==> config.mk <==
export PLATFORM = asap7
export DESIGN_NAME = blink_code_gen
export DESIGN_NICKNAME = d
export VERILOG_FILES = /design/src/rtl/blink_code_gen.sv
export SDC_FILE = /design/constraint.sdc
export NUM_CORES = 1
export LEC_CHECK = 0
export ABC_AREA = 0
export BUFFER_PORTS_ARGS = -buffer_cell BUFx2_ASAP7_75t_R
export CORE_MARGIN = 1.5
export CORE_UTILIZATION = 60
export CORNER = WC
export CTS_CLUSTER_DIAMETER = 10
export DETAILED_ROUTE_END_ITERATION = 16
export GPL_TIMING_DRIVEN = 0
export PLACE_DENSITY = 0.8
export SYNTH_ARGS = -nofsm -noshare
export SYNTH_HDL_FRONTEND = slang
export SYNTH_SLANG_ARGS = --single-unit
==> constraint.sdc <==
# times in ps, capacitances in fF
create_clock -name clk -period 810 [get_ports clk]
set_input_delay 0 -clock clk [delete_from_list [all_inputs] [get_ports clk]]
set_output_delay 0 -clock clk [all_outputs]
set_load 1 [all_outputs]
==> src/rtl/blink_code_gen.sv <==
// Status-code LED blinker: N blinks, then a gap; code 0 turns the LED off.
// Define BLINK_CODE_REPEAT_EN to loop the pattern until the next load.
module blink_code_gen #(
  parameter int TICK_DIV  = 25000,
  parameter int ON_TICKS  = 4,
  parameter int OFF_TICKS = 4,
  parameter int GAP_TICKS = 16
) (
  input  logic       clk,
  input  logic       rst_n,
  input  logic [2:0] code_in,
  input  logic       code_valid,
  output logic       busy,
  output logic       led
);

  localparam logic [19:0] TICK_MAX = 20'(TICK_DIV - 1);
  localparam logic [7:0]  ON_LAST  = 8'(ON_TICKS - 1);
  localparam logic [7:0]  OFF_LAST = 8'(OFF_TICKS - 1);
  localparam logic [7:0]  GAP_LAST = 8'(GAP_TICKS - 1);

  typedef enum logic [1:0] {
    S_IDLE,
    S_ON,
    S_OFF,
    S_GAP
  } state_e;

  state_e      state_q;
  logic [19:0] tick_q, tick_d;
  logic [7:0]  st_q;
  logic [2:0]  blink_q;
  logic [2:0]  code_q;
  logic        led_q;
  logic        busy_q;
  logic        tick;

  assign tick = (tick_q == TICK_MAX);
  assign led  = led_q;
  assign busy = busy_q;

  always_comb begin
    tick_d = tick_q + 20'd1;
    if (code_valid || tick) begin
      tick_d = '0;
    end
  end

  // A load wins over any tick-driven move in the same cycle.
  always_ff @(posedge clk or negedge rst_n) begin
    if (!rst_n) begin
      state_q <= S_IDLE;
      tick_q  <= '0;
      st_q    <= '0;
      blink_q <= '0;
      code_q  <= '0;
      led_q   <= 1'b0;
      busy_q  <= 1'b0;
    end else begin
      tick_q <= tick_d;
      if (code_valid) begin
        code_q  <= code_in;
        st_q    <= '0;
        blink_q <= '0;
        if (code_in != 3'd0) begin
          state_q <= S_ON;
          led_q   <= 1'b1;
          busy_q  <= 1'b1;
        end else begin
          state_q <= S_IDLE;
          led_q   <= 1'b0;
          busy_q  <= 1'b0;
        end
      end else if (tick) begin
        unique case (state_q)
          S_IDLE: begin
            st_q <= '0;
          end
          S_ON: begin
            if (st_q == ON_LAST) begin
              st_q  <= '0;
              led_q <= 1'b0;
              if (blink_q == code_q - 3'd1) begin
                state_q <= S_GAP;
              end else begin
                blink_q <= blink_q + 3'd1;
                state_q <= S_OFF;
              end
            end else begin
              st_q <= st_q + 8'd1;
            end
          end
          S_OFF: begin
            if (st_q == OFF_LAST) begin
              st_q    <= '0;
              state_q <= S_ON;
              led_q   <= 1'b1;
            end else begin
              st_q <= st_q + 8'd1;
            end
          end
          S_GAP: begin
            if (st_q == GAP_LAST) begin
              st_q <= '0;
`ifdef BLINK_CODE_REPEAT_EN
              blink_q <= '0;
              state_q <= S_ON;
              led_q   <= 1'b1;
`else
              state_q <= S_IDLE;
              busy_q  <= 1'b0;
`endif
            end else begin
              st_q <= st_q + 8'd1;
            end
          end
        endcase
      end
    end
  end

endmodule

After elaboration in Yosys (flattened, before gate mapping)
Cells that the tools add are included.
{"block": "classes", "add_sub_neg": 4, "eq_ne": 11, "n_mux": 29, "n_reduce_logical": 15}
{"operator": "8-bit 2-to-1 mux", "n": 4}
{"operator": "8-bit case mux with 3 select lines", "n": 1}
{"operator": "20-bit by 1-bit adder with 20-bit output, second input constant", "n": 1}
{"operator": "20-bit by 15-bit equality test with 1-bit output, second input constant", "n": 1}
{"operator": "20-bit 2-to-1 mux", "n": 1}
{"operator": "3-bit 2-to-1 mux", "n": 5}
{"operator": "1-bit 2-to-1 mux", "n": 11}
{"operator": "2-bit 2-to-1 mux", "n": 5}
{"operator": "2-bit nonzero test", "n": 5}
{"operator": "3-bit inequality test, second input constant", "n": 3}
{"operator": "8-bit by 1-bit adder with 8-bit output, second input constant", "n": 1}
{"operator": "8-bit by 2-bit equality test with 1-bit output, second input constant", "n": 1}
{"operator": "8-bit by 4-bit equality test with 1-bit output, second input constant", "n": 1}
{"operator": "4-bit AND reduction", "n": 2}
{"operator": "2-bit case mux with 3 select lines", "n": 1}
{"operator": "3-bit nonzero test", "n": 2}
{"operator": "5-bit AND reduction", "n": 1}
{"operator": "2-bit equality test, second input constant", "n": 2}
{"operator": "4-bit nonzero test", "n": 1}
{"operator": "3-bit by 1-bit adder with 3-bit output, second input constant", "n": 1}
{"operator": "3-bit equality test", "n": 1}
{"operator": "3-bit AND reduction", "n": 1}
{"operator": "3-bit by 1-bit subtractor with 3-bit output, second input constant", "n": 1}
{"operator": "2-bit by 1-bit equality test with 1-bit output, second input constant", "n": 1}
{"operator": "5 further kinds", "n": 5}
{"block": "totals", "reg_bits": 38, "input_bits": 6, "out_inout_bits": 2, "wordCells": 66}

Depth between registers and ports, before layout
Gate-level depths: netlist of run 1.
{"block": "depth", "depth_word": 7, "depth_mapped": 7}

Worst setup path before layout of run 1
No wires, ideal clock.
{"block": "synth_timing", "path_kind": "register -> register", "from": "register tick_q[0]", "to": "register tick_q[19]", "setup_time_ps": 33.3, "arrival_ps": 462.9, "setup_slack_ps": 313.8, "path_stages_with_launch": 8, "n_path_buf": 2, "synth_period_minus_slack_ps": 496.2, "cell_sequence": "DFFASRHQNx1 -> OR5x1 -> BUFx6f -> OR3x1 -> BUFx6f -> OR4x2 -> XOR2x2 -> AND2x4"}
{"block": "synth_between", "elab_chain_cells": 3, "word_cells_on_any_way": 4, "cone_classes": "add/sub: 1; eq/ne: 1; mux: 1; reduce/logical: 1"}
{"item": "start: declaration", "line": "30", "source": "logic [19:0] tick_q, tick_d;"}
{"item": "start signal: assignment", "line": "60", "source": "tick_q <= tick_d;"}
{"item": "branches (longest 2 deep; another with 20-bit by 1-bit adder with 20-bit output)"}
{"item": "20-bit 2-to-1 mux (*)", "line": "44", "source": "if (code_valid || tick) begin"}
{"item": "via tick_d[19]", "line": "30"}
Mark *: on every way through the listed nets, which the timed path passes.
A chain may end at the register's enable or synchronous reset.

Worst setup path after layout of run 1
Same ends and word-level chain as after synthesis.

==> run_results.csv, run 1 <==
group,metric,value,unit
die,die_y,10.6,um
global_routing,track_usage,6.64,%
power_and_ir_drop,p_sw_share,32.3,%
run,drv_cap,0,
routing,drc,0,
setup_path,cpMaxStageDelayCell,"DFFASRHQNx1",
timing,setup_violations,0,
power_and_ir_drop,seqPwrFrac,42.2,%
timing,fin_worst_skew,9.29,ps
placement,dp.cells,342,
timing,hold_viol,0,
min_path,hp-class,"primary input to flip-flop",
logic_synthesis,synth.area.top_cells,"DFFASRHQNx1 (41%), NAND2x1 (6.0%), AND3x1 (5.0%)",
setup_path,critical-path-max-stage-delay,137,ps
routing,m3WireLength,310,um
timing,fin_setup_tns,0,ps
routing,routedWlPerCell,1.60,um
routing,wl_m4,38,um
die,die_w,10.6,um
die,core,55.1,sq um
clock_tree,postCtsSetupBuffers,0,
setup_path,worstSetupEndpointType,"flip-flop",
power_and_ir_drop,clkPwrFrac,40.7,%
logic_synthesis,syn_area,34.8,sq um
timing,setup_slack,288,ps
setup_path,critPathMostFrequentCell,"BUFx6f",
routing,first_pass_iters,3,
cells_and_area,layout-area-overhead-vs-synth,15.3,%
timing,period_share,64.4,%
clock_tree,cts_sinks,38,
global_routing,grt_max_degree,39,
routing,routed_wl,581,um
timing,final.min_clock_period,522,ps
cells_and_area,drive_above_1_share,27.3,%
routing,wl_m2,220,um
logic_synthesis,ys_types,35,
power_and_ir_drop,power,0.0663,mW
routing,ant_nets,0,
global_routing,grt_pass1_vias,2227,
setup_path,crit_chain,"OR5x1 > BUFx6f > OR3x1 > BUFx6f > OR4x2 > XOR2x2 > AND2x4",
global_routing,grt_remaining_overflow,0,
timing,fmax,1920,MHz
setup_path,cp_max_fo,9,
timing,rsz0062_at_grt,"false",
die,pin_count,8,
logic_synthesis,synth_warnings,1,
clock_tree,clkTransAtPathRegs,54,ps
clock_tree,cts_made_buffers,5,
routing,num_vias,2415,
die,dieArea,113,sq um
routing,drt-initial-drc-count,66,
die,start_util,63.1,%
outcome,status,"finished, final reports clean",
placement,dp_hpwl,421,um
placement,pre_cts_ws,303,ps
global_routing,grt_pass1_wl,994,um
power_and_ir_drop,p_per_area,1650,mW/mm^2
power_and_ir_drop,combPwrFrac,17.2,%
cells_and_area,fin_cells,362,
cells_and_area,layout.nets,313,
clock_tree,clk_path_buf_depth,2,
setup_path,timing.critical_path.buf_inv,2,
clock_tree,cts_root_buffer,"BUFx2",
clock_tree,cts-htree-levels,2,
logic_synthesis,synthArstFlopShare,100,%
setup_path,crit_family,"simple AND/OR/NAND/NOR gates",
clock_tree,cts_tree,"built",
logic_synthesis,synthCells,245,
logic_synthesis,ys_seq_area_share,41.4,%
timing,drv_slew,0,
placement,portBuffers,6,
clock_tree,insertion_delay,79,ps
placement,placed_area,38.4,sq um
die,rows,27,
logic_synthesis,ys.flop_type,"DFFASRHQNx1",
cells_and_area,num_antenna_cells,0,
timing,tightestPinTransition,246,ps
routing,drt-vias-per-instance,6.67,
power_and_ir_drop,vdd.ir_drop.worst,596,uV
setup_path,startpoint_type,"flip-flop",
logic_synthesis,netlist.area_leader.share,41.4,%
cells_and_area,fin_area,40.1,sq um
placement,gp_congestion,0.538,
cells_and_area,final_cell_mix,"DFFASRHQNx1 (38), TIEHIx1 (38), BUFx2 (36)",
cells_and_area,fin_util,72.8,%
setup_path,critPathKind,"flip-flop to flip-flop",
power_and_ir_drop,p_switching,0.0214,mW
setup_path,arrival,576,ps
timing,hold-worst-slack,6.26,ps
power_and_ir_drop,intPower,0.0445,mW
logic_synthesis,ys_seq_elements,38,
power_and_ir_drop,power.leakage,405,nW
logic_synthesis,synth_area_leader_cell,"DFFASRHQNx1",
setup_path,cp.required,864,ps
timing,max_slew_margin,23.0,%
logic_synthesis,post_synth.cell_area_avg,0.142,sq um
==> Yosys cell counts, types with 7 or more instances <==
master,n
AO21x1,11
DFFASRHQNx1,38
AND5x1,10
AND2x2,9
OAI21x1,7
BUFx2,12
AND3x1,20
OR3x1,15
NAND2x1,24
NOR2x1,12
OR2x2,9
INVx1,21
==> cells by family after synthesis <==
group / share of synthesized area [%]
compound gates: 16.4
other cells: 0.126
buf+inv: 6.25
xor+xnor: 2.77
simple gates: 33.1
flops: 41.4
==> cell type report <==
cell class,count,area [sq um]
tap,54,1.57
tie,38,1.66
fill,281,15.0
clock buffer,8,0.816
timing repair buffer,18,1.31
multi-input combinational,170,18.2
inverter,21,0.919
buffer,15,1.25
sequential,38,14.4
==> registers in the layout, indices dropped and copies added, names as in the netlist <==
| name | cells |
|---|---|
| st_q | 8 |
| led | 1 |
| busy | 1 |
| blink_q | 3 |
| code_q | 3 |
| state_q | 2 |
| tick_q | 20 |
==> path summary, 6_finish.rpt <==
path                                    to  startpoint  slack, ps  cells past startpoint
worst max-delay path            tick_q[19]   tick_q[0]        288                      7
worst min-delay path                  busy  code_valid          6                      4
worst max register to register  tick_q[19]   tick_q[0]        288                      7
worst min register to register  tick_q[18]  tick_q[18]        100                      1
max in group asynchronous        tick_q[7]       rst_n        742                      3
min in group asynchronous       tick_q[16]       rst_n          7                      3
==> worst register-to-register path, delay by kind of cell (launching register included) <==
kind | cells | stage delay (ps)
flip-flops | 1 | 137
XOR/XNOR | 1 | 55
buffers and inverters | 2 | 71
AND/OR/NAND/NOR | 4 | 235
==> routing by layer <==
metal | part of all wire (%) | vias up | GRT usage, %
M3 | 53 | 108 | 14.3
M6 | 0 | 0 | 0
M1 | - | 954 | -
M7 | 0 | - | 0
M5 | 2.1 | 0 | 1.64
M2 | 38 | 1340 | 14.5
M4 | 6.5 | 13 | 1.62
==> power by group through the flow <==
stage	sequential, mW	clock (mW)	combinational, mW
global route	0.0280	0.0289	0.0120
finish	0.0280	0.0270	0.0114
floorplan	0.0287	0	0.00838
CTS	0.0279	0.0272	0.0113
detailed placement	0.0288	0	0.0105
global placement	0.0288	0	0.0104
==> what timing repair did <==
action | CTS | global route
resized for setup | 0 | 0
endpoints found under the hold margin | 46 | 0
endpoints found under the setup margin | 0 | 0
hold buffers | 12 | 0
(Power assumes the default switching activity.)
==> inputs of run 2 (changes only) <==
==> constraint.sdc (replaced) <==
# times in ps, capacitances in fF
create_clock -name clk -period 491 [get_ports clk]
set_input_delay 0 -clock clk [delete_from_list [all_inputs] [get_ports clk]]
set_output_delay 0 -clock clk [all_outputs]
set_load 1 [all_outputs]
==> run_results.csv, run 2 (synthesized netlist as in run 1, its figures left out) <==
group,metric,value,unit
setup_path,critical-path-max-stage-delay,107,ps
power_and_ir_drop,power.leakage,414,nW
routing,drt-initial-drc-count,30,
timing,fmax,2050,MHz
cells_and_area,final_cell_mix,"BUFx2 (41), DFFASRHQNx1 (38), TIEHIx1 (38)",
global_routing,grt_max_degree,39,
setup_path,cpMaxStageDelayCell,"DFFASRHQNx1",
die,core,55.1,sq um
routing,drc,0,
clock_tree,cts_made_buffers,5,
timing,setup_slack,4.19,ps
clock_tree,clkTransAtPathRegs,54,ps
setup_path,timing.critical_path.buf_inv,2,
setup_path,arrival,539,ps
timing,setup_violations,0,
timing,fin_setup_tns,0,ps
cells_and_area,largest_reg_flops,20,
timing,final.min_clock_period,487,ps
clock_tree,insertion_delay,78,ps
setup_path,startpoint_type,"flip-flop",
setup_path,critPathKind,"flip-flop to flip-flop",
die,die_w,10.6,um
placement,dp_hpwl,425,um
clock_tree,clk_path_buf_depth,2,
run,drv_cap,0,
power_and_ir_drop,p_per_area,2710,mW/mm^2
placement,placed_area,38.4,sq um
cells_and_area,num_antenna_cells,0,
timing,fin_worst_skew,7.87,ps
timing,max_slew_margin,22.5,%
die,start_util,63.1,%
power_and_ir_drop,vdd.ir_drop.worst,842,uV
cells_and_area,drive_above_1_share,28.8,%
placement,portBuffers,6,
clock_tree,cts_tree,"built",
routing,routed_wl,616,um
cells_and_area,top_register,"tick_q",
setup_path,worstSetupEndpointType,"flip-flop",
outcome,status,"finished, final reports clean",
die,rows,27,
timing,hold_viol,0,
setup_path,crit_chain,"OR5x1 > BUFx6f > OR3x1 > BUFx6f > OR4x2 > XOR2x2 > AND2x4",
routing,first_pass_iters,2,
global_routing,grt_pass1_vias,2309,
min_path,hp-class,"primary input to async pin",
die,die_y,10.6,um
timing,hold-worst-slack,6.88,ps
global_routing,grt_pass1_wl,1010,um
placement,gp_congestion,0.540,
placement,pre_cts_ws,-11.8,ps
cells_and_area,top_regs,"tick_q (20), st_q (8)",
setup_path,crit_family,"simple AND/OR/NAND/NOR gates",
cells_and_area,layout.nets,318,
cells_and_area,layout-area-overhead-vs-synth,16.7,%
routing,drt-vias-per-instance,7.02,
clock_tree,cts_root_buffer,"BUFx2",
routing,routedWlPerCell,1.68,um
cells_and_area,fin_area,40.6,sq um
cells_and_area,fin_util,73.6,%
routing,num_vias,2576,
global_routing,track_usage,6.73,%
die,dieArea,113,sq um
die,pin_count,8,
timing,tightestPinTransition,248,ps
setup_path,cp.required,544,ps
cells_and_area,final_common_cell,"BUFx2",
global_routing,grt_remaining_overflow,0,
setup_path,cp_max_fo,9,
timing,rsz0062_at_grt,"false",
setup_path,critPathMostFrequentCell,"BUFx6f",
timing,period_share,99.1,%
clock_tree,cts_sinks,38,
timing,drv_slew,0,
clock_tree,cts-htree-levels,2,
routing,ant_nets,0,
run 2: path summary, 6_finish.rpt:
check                           start    endpoint  slack [ps]  depth (start not counted)
max                         tick_q[2]  tick_q[19]           4                          7
min                             rst_n  tick_q[11]           7                          3
min in group clk           code_valid        busy           8                          4
min reg2reg                tick_q[18]  tick_q[18]          98                          1
max reg2reg                 tick_q[2]  tick_q[19]           4                          7
max in group asynchronous       rst_n   tick_q[0]         425                          3
run 2: layer usage:
layer,vias to the layer above,track usage [%],wire length (um)
M3,160,14.6,327
M4,19,1.44,46
M1,964,-,-
M6,0,0,0
M7,-,0,0
M5,0,2.09,18
M2,1433,14.3,223
run 2: layout make-up:
type / instances / area (sq um)
multi-input combinational: 170 / 18.3
fill: 286 / 14.5
sequential: 38 / 14.4
timing repair buffer: 23 / 1.68
tie: 38 / 1.66
tap: 54 / 1.57
buffer: 15 / 1.25
inverter: 21 / 0.919
clock buffer: 8 / 0.816
run 2: repair_timing:
item / CTS / global route
endpoints found under the hold margin: 46 / 0
resized for setup: 0 / 2
setup buffers: 4 / 1
pin swaps: 0 / 1
setup endpoints to repair: 5 / 2
hold buffers: 12 / 0
run 2: stage by stage:
step / instances / power [mW]
CTS: 366 / 0.110
detailed placement: 342 / 0.0645
finish: 367 / 0.110
floorplan: 282 / 0.0609
global route: 367 / 0.114
global placement: 342 / 0.0644
run 2: worst reg2reg max path, stage delays in order, from the launching register on:
cell and delay (ps):
DFFASRHQNx1 107, OR5x1 83, BUFx6f 37, OR3x1 47
BUFx6f 34, OR4x2 73, XOR2x2 54, AND2x4 26
run 2: where the power goes:
part           internal, mW  switching [mW]
clock                0.0217          0.0230
combinational       0.00784          0.0116
sequential           0.0442         0.00123
total                0.0737          0.0359
==> inputs of run 3 (changes only) <==
--- a/config.mk
+++ b/config.mk
@@ -5,8 +5,9 @@
 export SDC_FILE = /design/constraint.sdc
 export NUM_CORES = 1
 export LEC_CHECK = 0
-export ABC_AREA = 0
+export ABC_AREA = 1
 export BUFFER_PORTS_ARGS = -buffer_cell BUFx2_ASAP7_75t_R
+export CORE_ASPECT_RATIO = 0.7
 export CORE_MARGIN = 1.5
 export CORE_UTILIZATION = 60
 export CORNER = WC
==> run_results.csv, run 3 <==
group,metric,value,unit
setup_path,cp.required,538,ps
routing,num_vias,2659,
timing,setup_slack,58.8,ps
cells_and_area,drive_above_1_share,21.6,%
timing,fin_worst_skew,7.51,ps
min_path,holdPathStages,5,
die,start_util,63.7,%
clock_tree,cts-htree-levels,2,
cells_and_area,layout-area-overhead-vs-synth,13.0,%
clock_tree,cts_sinks,38,
die,die_w,12.8,um
logic_synthesis,syn_area,40.3,sq um
cells_and_area,fin_area,45.6,sq um
setup_path,startpoint_type,"flip-flop",
placement,pre_cts_ws,67.4,ps
timing,final.min_clock_period,432,ps
global_routing,grt_max_degree,39,
placement,portBuffers,7,
cells_and_area,final_common_cell,"NAND2x1",
cells_and_area,largest_reg_flops,20,
timing,setup_violations,0,
cells_and_area,num_antenna_cells,0,
setup_path,critPathKind,"flip-flop to flip-flop",
timing,rsz0062_at_grt,"false",
logic_synthesis,ys_seq_area_share,35.7,%
cells_and_area,layout.nets,382,
setup_path,cp_max_fo,10,
clock_tree,clk_path_buf_depth,2,
cells_and_area,top_regs,"tick_q (20), st_q (8)",
routing,m3WireLength,288,um
die,die_y,9.86,um
placement,gp_congestion,0.535,
routing,wl_m2,285,um
die,dieArea,126,sq um
timing,hold-worst-slack,5.48,ps
run,drv_cap,0,
logic_synthesis,synth_most_common_cell,"NAND2x1",
routing,ant_nets,0,
placement,dp_hpwl,494,um
timing,hold_viol,0,
routing,routedWlPerCell,1.52,um
cells_and_area,top_register,"tick_q",
logic_synthesis,ys_types,32,
routing,first_pass_iters,3,
setup_path,worstRegToRegCells,9,
logic_synthesis,synth.area.top_cells,"DFFASRHQNx1 (36%), NAND2x1 (9.8%), NOR2x1 (8.9%)",
timing,period_share,88.0,%
logic_synthesis,ys_top_cells_by_count,"NAND2x1 (45), INVx1 (44), NOR2x1 (41)",
logic_synthesis,synth_warnings,1,
die,pin_count,8,
cells_and_area,final_cell_mix,"NAND2x1 (45), INVx1 (44), NOR2x1 (41)",
setup_path,arrival,479,ps
timing,fin_setup_tns,0,ps
timing,drv_slew,0,
logic_synthesis,post_synth.cell_area_avg,0.130,sq um
outcome,status,"finished, final reports clean",
power_and_ir_drop,vdd.ir_drop.worst,1720,uV
global_routing,grt_pass1_wl,1100,um
placement,placed_area,43.9,sq um
clock_tree,cts_root_buffer,"BUFx2",
setup_path,worstSetupEndpointType,"flip-flop",
clock_tree,cts_tree,"built",
routing,drc,0,
timing,max_slew_margin,64.7,%
clock_tree,cts_made_buffers,5,
global_routing,track_usage,6.50,%
min_path,hp-class,"primary input to flip-flop",
logic_synthesis,synthCells,310,
timing,fmax,2310,MHz
clock_tree,insertion_delay,78,ps
global_routing,grt_pass1_vias,2407,
global_routing,grt_remaining_overflow,0,
routing,routed_wl,642,um
logic_synthesis,synth_area_leader_cell,"DFFASRHQNx1",
routing,drt-initial-drc-count,82,
power_and_ir_drop,p_per_area,4360,mW/mm^2
routing,wl_m4,62,um
logic_synthesis,ys.flop_type,"DFFASRHQNx1",
logic_synthesis,synthArstFlopShare,100,%
power_and_ir_drop,power.leakage,439,nW
die,core,63.3,sq um
routing,drt-vias-per-instance,6.29,
clock_tree,clkTransAtPathRegs,53,ps
logic_synthesis,netlist.area_leader.share,35.7,%
timing,tightestPinTransition,113,ps
die,rows,24,
logic_synthesis,ys_seq_elements,38,
## run 3: cell count changes in the layout (fill, tap and decap cells not counted), moves of 9 or more
| cell | before | now |
|---|---|---|
| BUFx2 | 41 | 29 |
| OAI21x1 | 7 | 24 |
| AND5x1 | 10 | 0 |
| NAND2x1 | 24 | 45 |
| OR3x1 | 15 | 2 |
| OR2x2 | 9 | 0 |
| AND2x2 | 9 | 18 |
| NOR2x1 | 12 | 41 |
| INVx1 | 21 | 44 |
## run 3: cell type report
type	instances	area, sq um
well taps	48	1.40
plain buffers	7	0.860
tie cells	38	1.66
repair buffers	22	1.68
flip-flops and latches	38	14.4
multi-input cells	218	23.0
clock buffers	6	0.539
inverters	46	2.06
fillers	313	17.8
## run 3: worst paths after layout
| path | start | end | slack [ps] |
|---|---|---|---|
| worst max register to register | tick_q[0] | tick_q[14] | 59 |
| worst min register to register | busy | busy | 82 |
| worst min-delay path | code_in[2] | busy | 5 |
| max in group asynchronous | rst_n | tick_q[3] | 439 |
| min in group asynchronous | rst_n | code_q[0] | 9 |
| worst max-delay path | tick_q[0] | tick_q[14] | 59 |
## run 3: cells by family after synthesis
group	after synthesis	synth area share (%)
AOI/OAI and AO/OA	56	15.6
xor gates and xnor gates	13	5.17
buffers and inverters	53	7.23
DFF	38	35.7
other	1	0.108
and+or+nand+nor	149	36.2
## run 3: per-layer routing
| layer | global-route usage, % | part of all wire (%) | vias to the layer above |
|---|---|---|---|
| M3 | 11.6 | 45 | 134 |
| M5 | 0.846 | 0.78 | 0 |
| M1 | - | - | 1066 |
| M7 | 0 | 0 | - |
| M2 | 17.3 | 44 | 1446 |
| M4 | 1.85 | 9.7 | 13 |
| M6 | 0 | 0 | 0 |
## run 3: worst max-delay path, stage by stage, from the launching register on
cell	delay, ps
DFFASRHQNx1	120
NOR2x2	34
NAND2x2	35
NOR2x2	33
INVx3	21
NOR3x2	31
NOR2x2	40
BUFx6f	44
OAI21x1	21
AOI21x1	20
## run 3: where the power goes
group	leakage, nW	internal (mW)	switching, mW	total, mW
clock	8.02	0.0135	0.0217	0.0352
combinational	357	0.0387	0.0571	0.0961
sequential	74.2	0.0578	0.00929	0.0672
## run 3: per-stage QoR
stage / power, mW / utilization, % / instances
2_1_floorplan: 0.151 / - / 347
3_3_place_gp: 0.161 / 69.3 / 402
3_5_place_dp: 0.162 / 69.3 / 402
4_1_cts: 0.199 / 72.0 / 423
5_1_grt: 0.207 / 72.0 / 423
6_report: 0.198 / 72.0 / 423
## run 3: repair_timing
action / in CTS / in global routing
setup buffers: 0 / 0
hold buffers: 15 / 0
hold endpoints to repair: 44 / 0
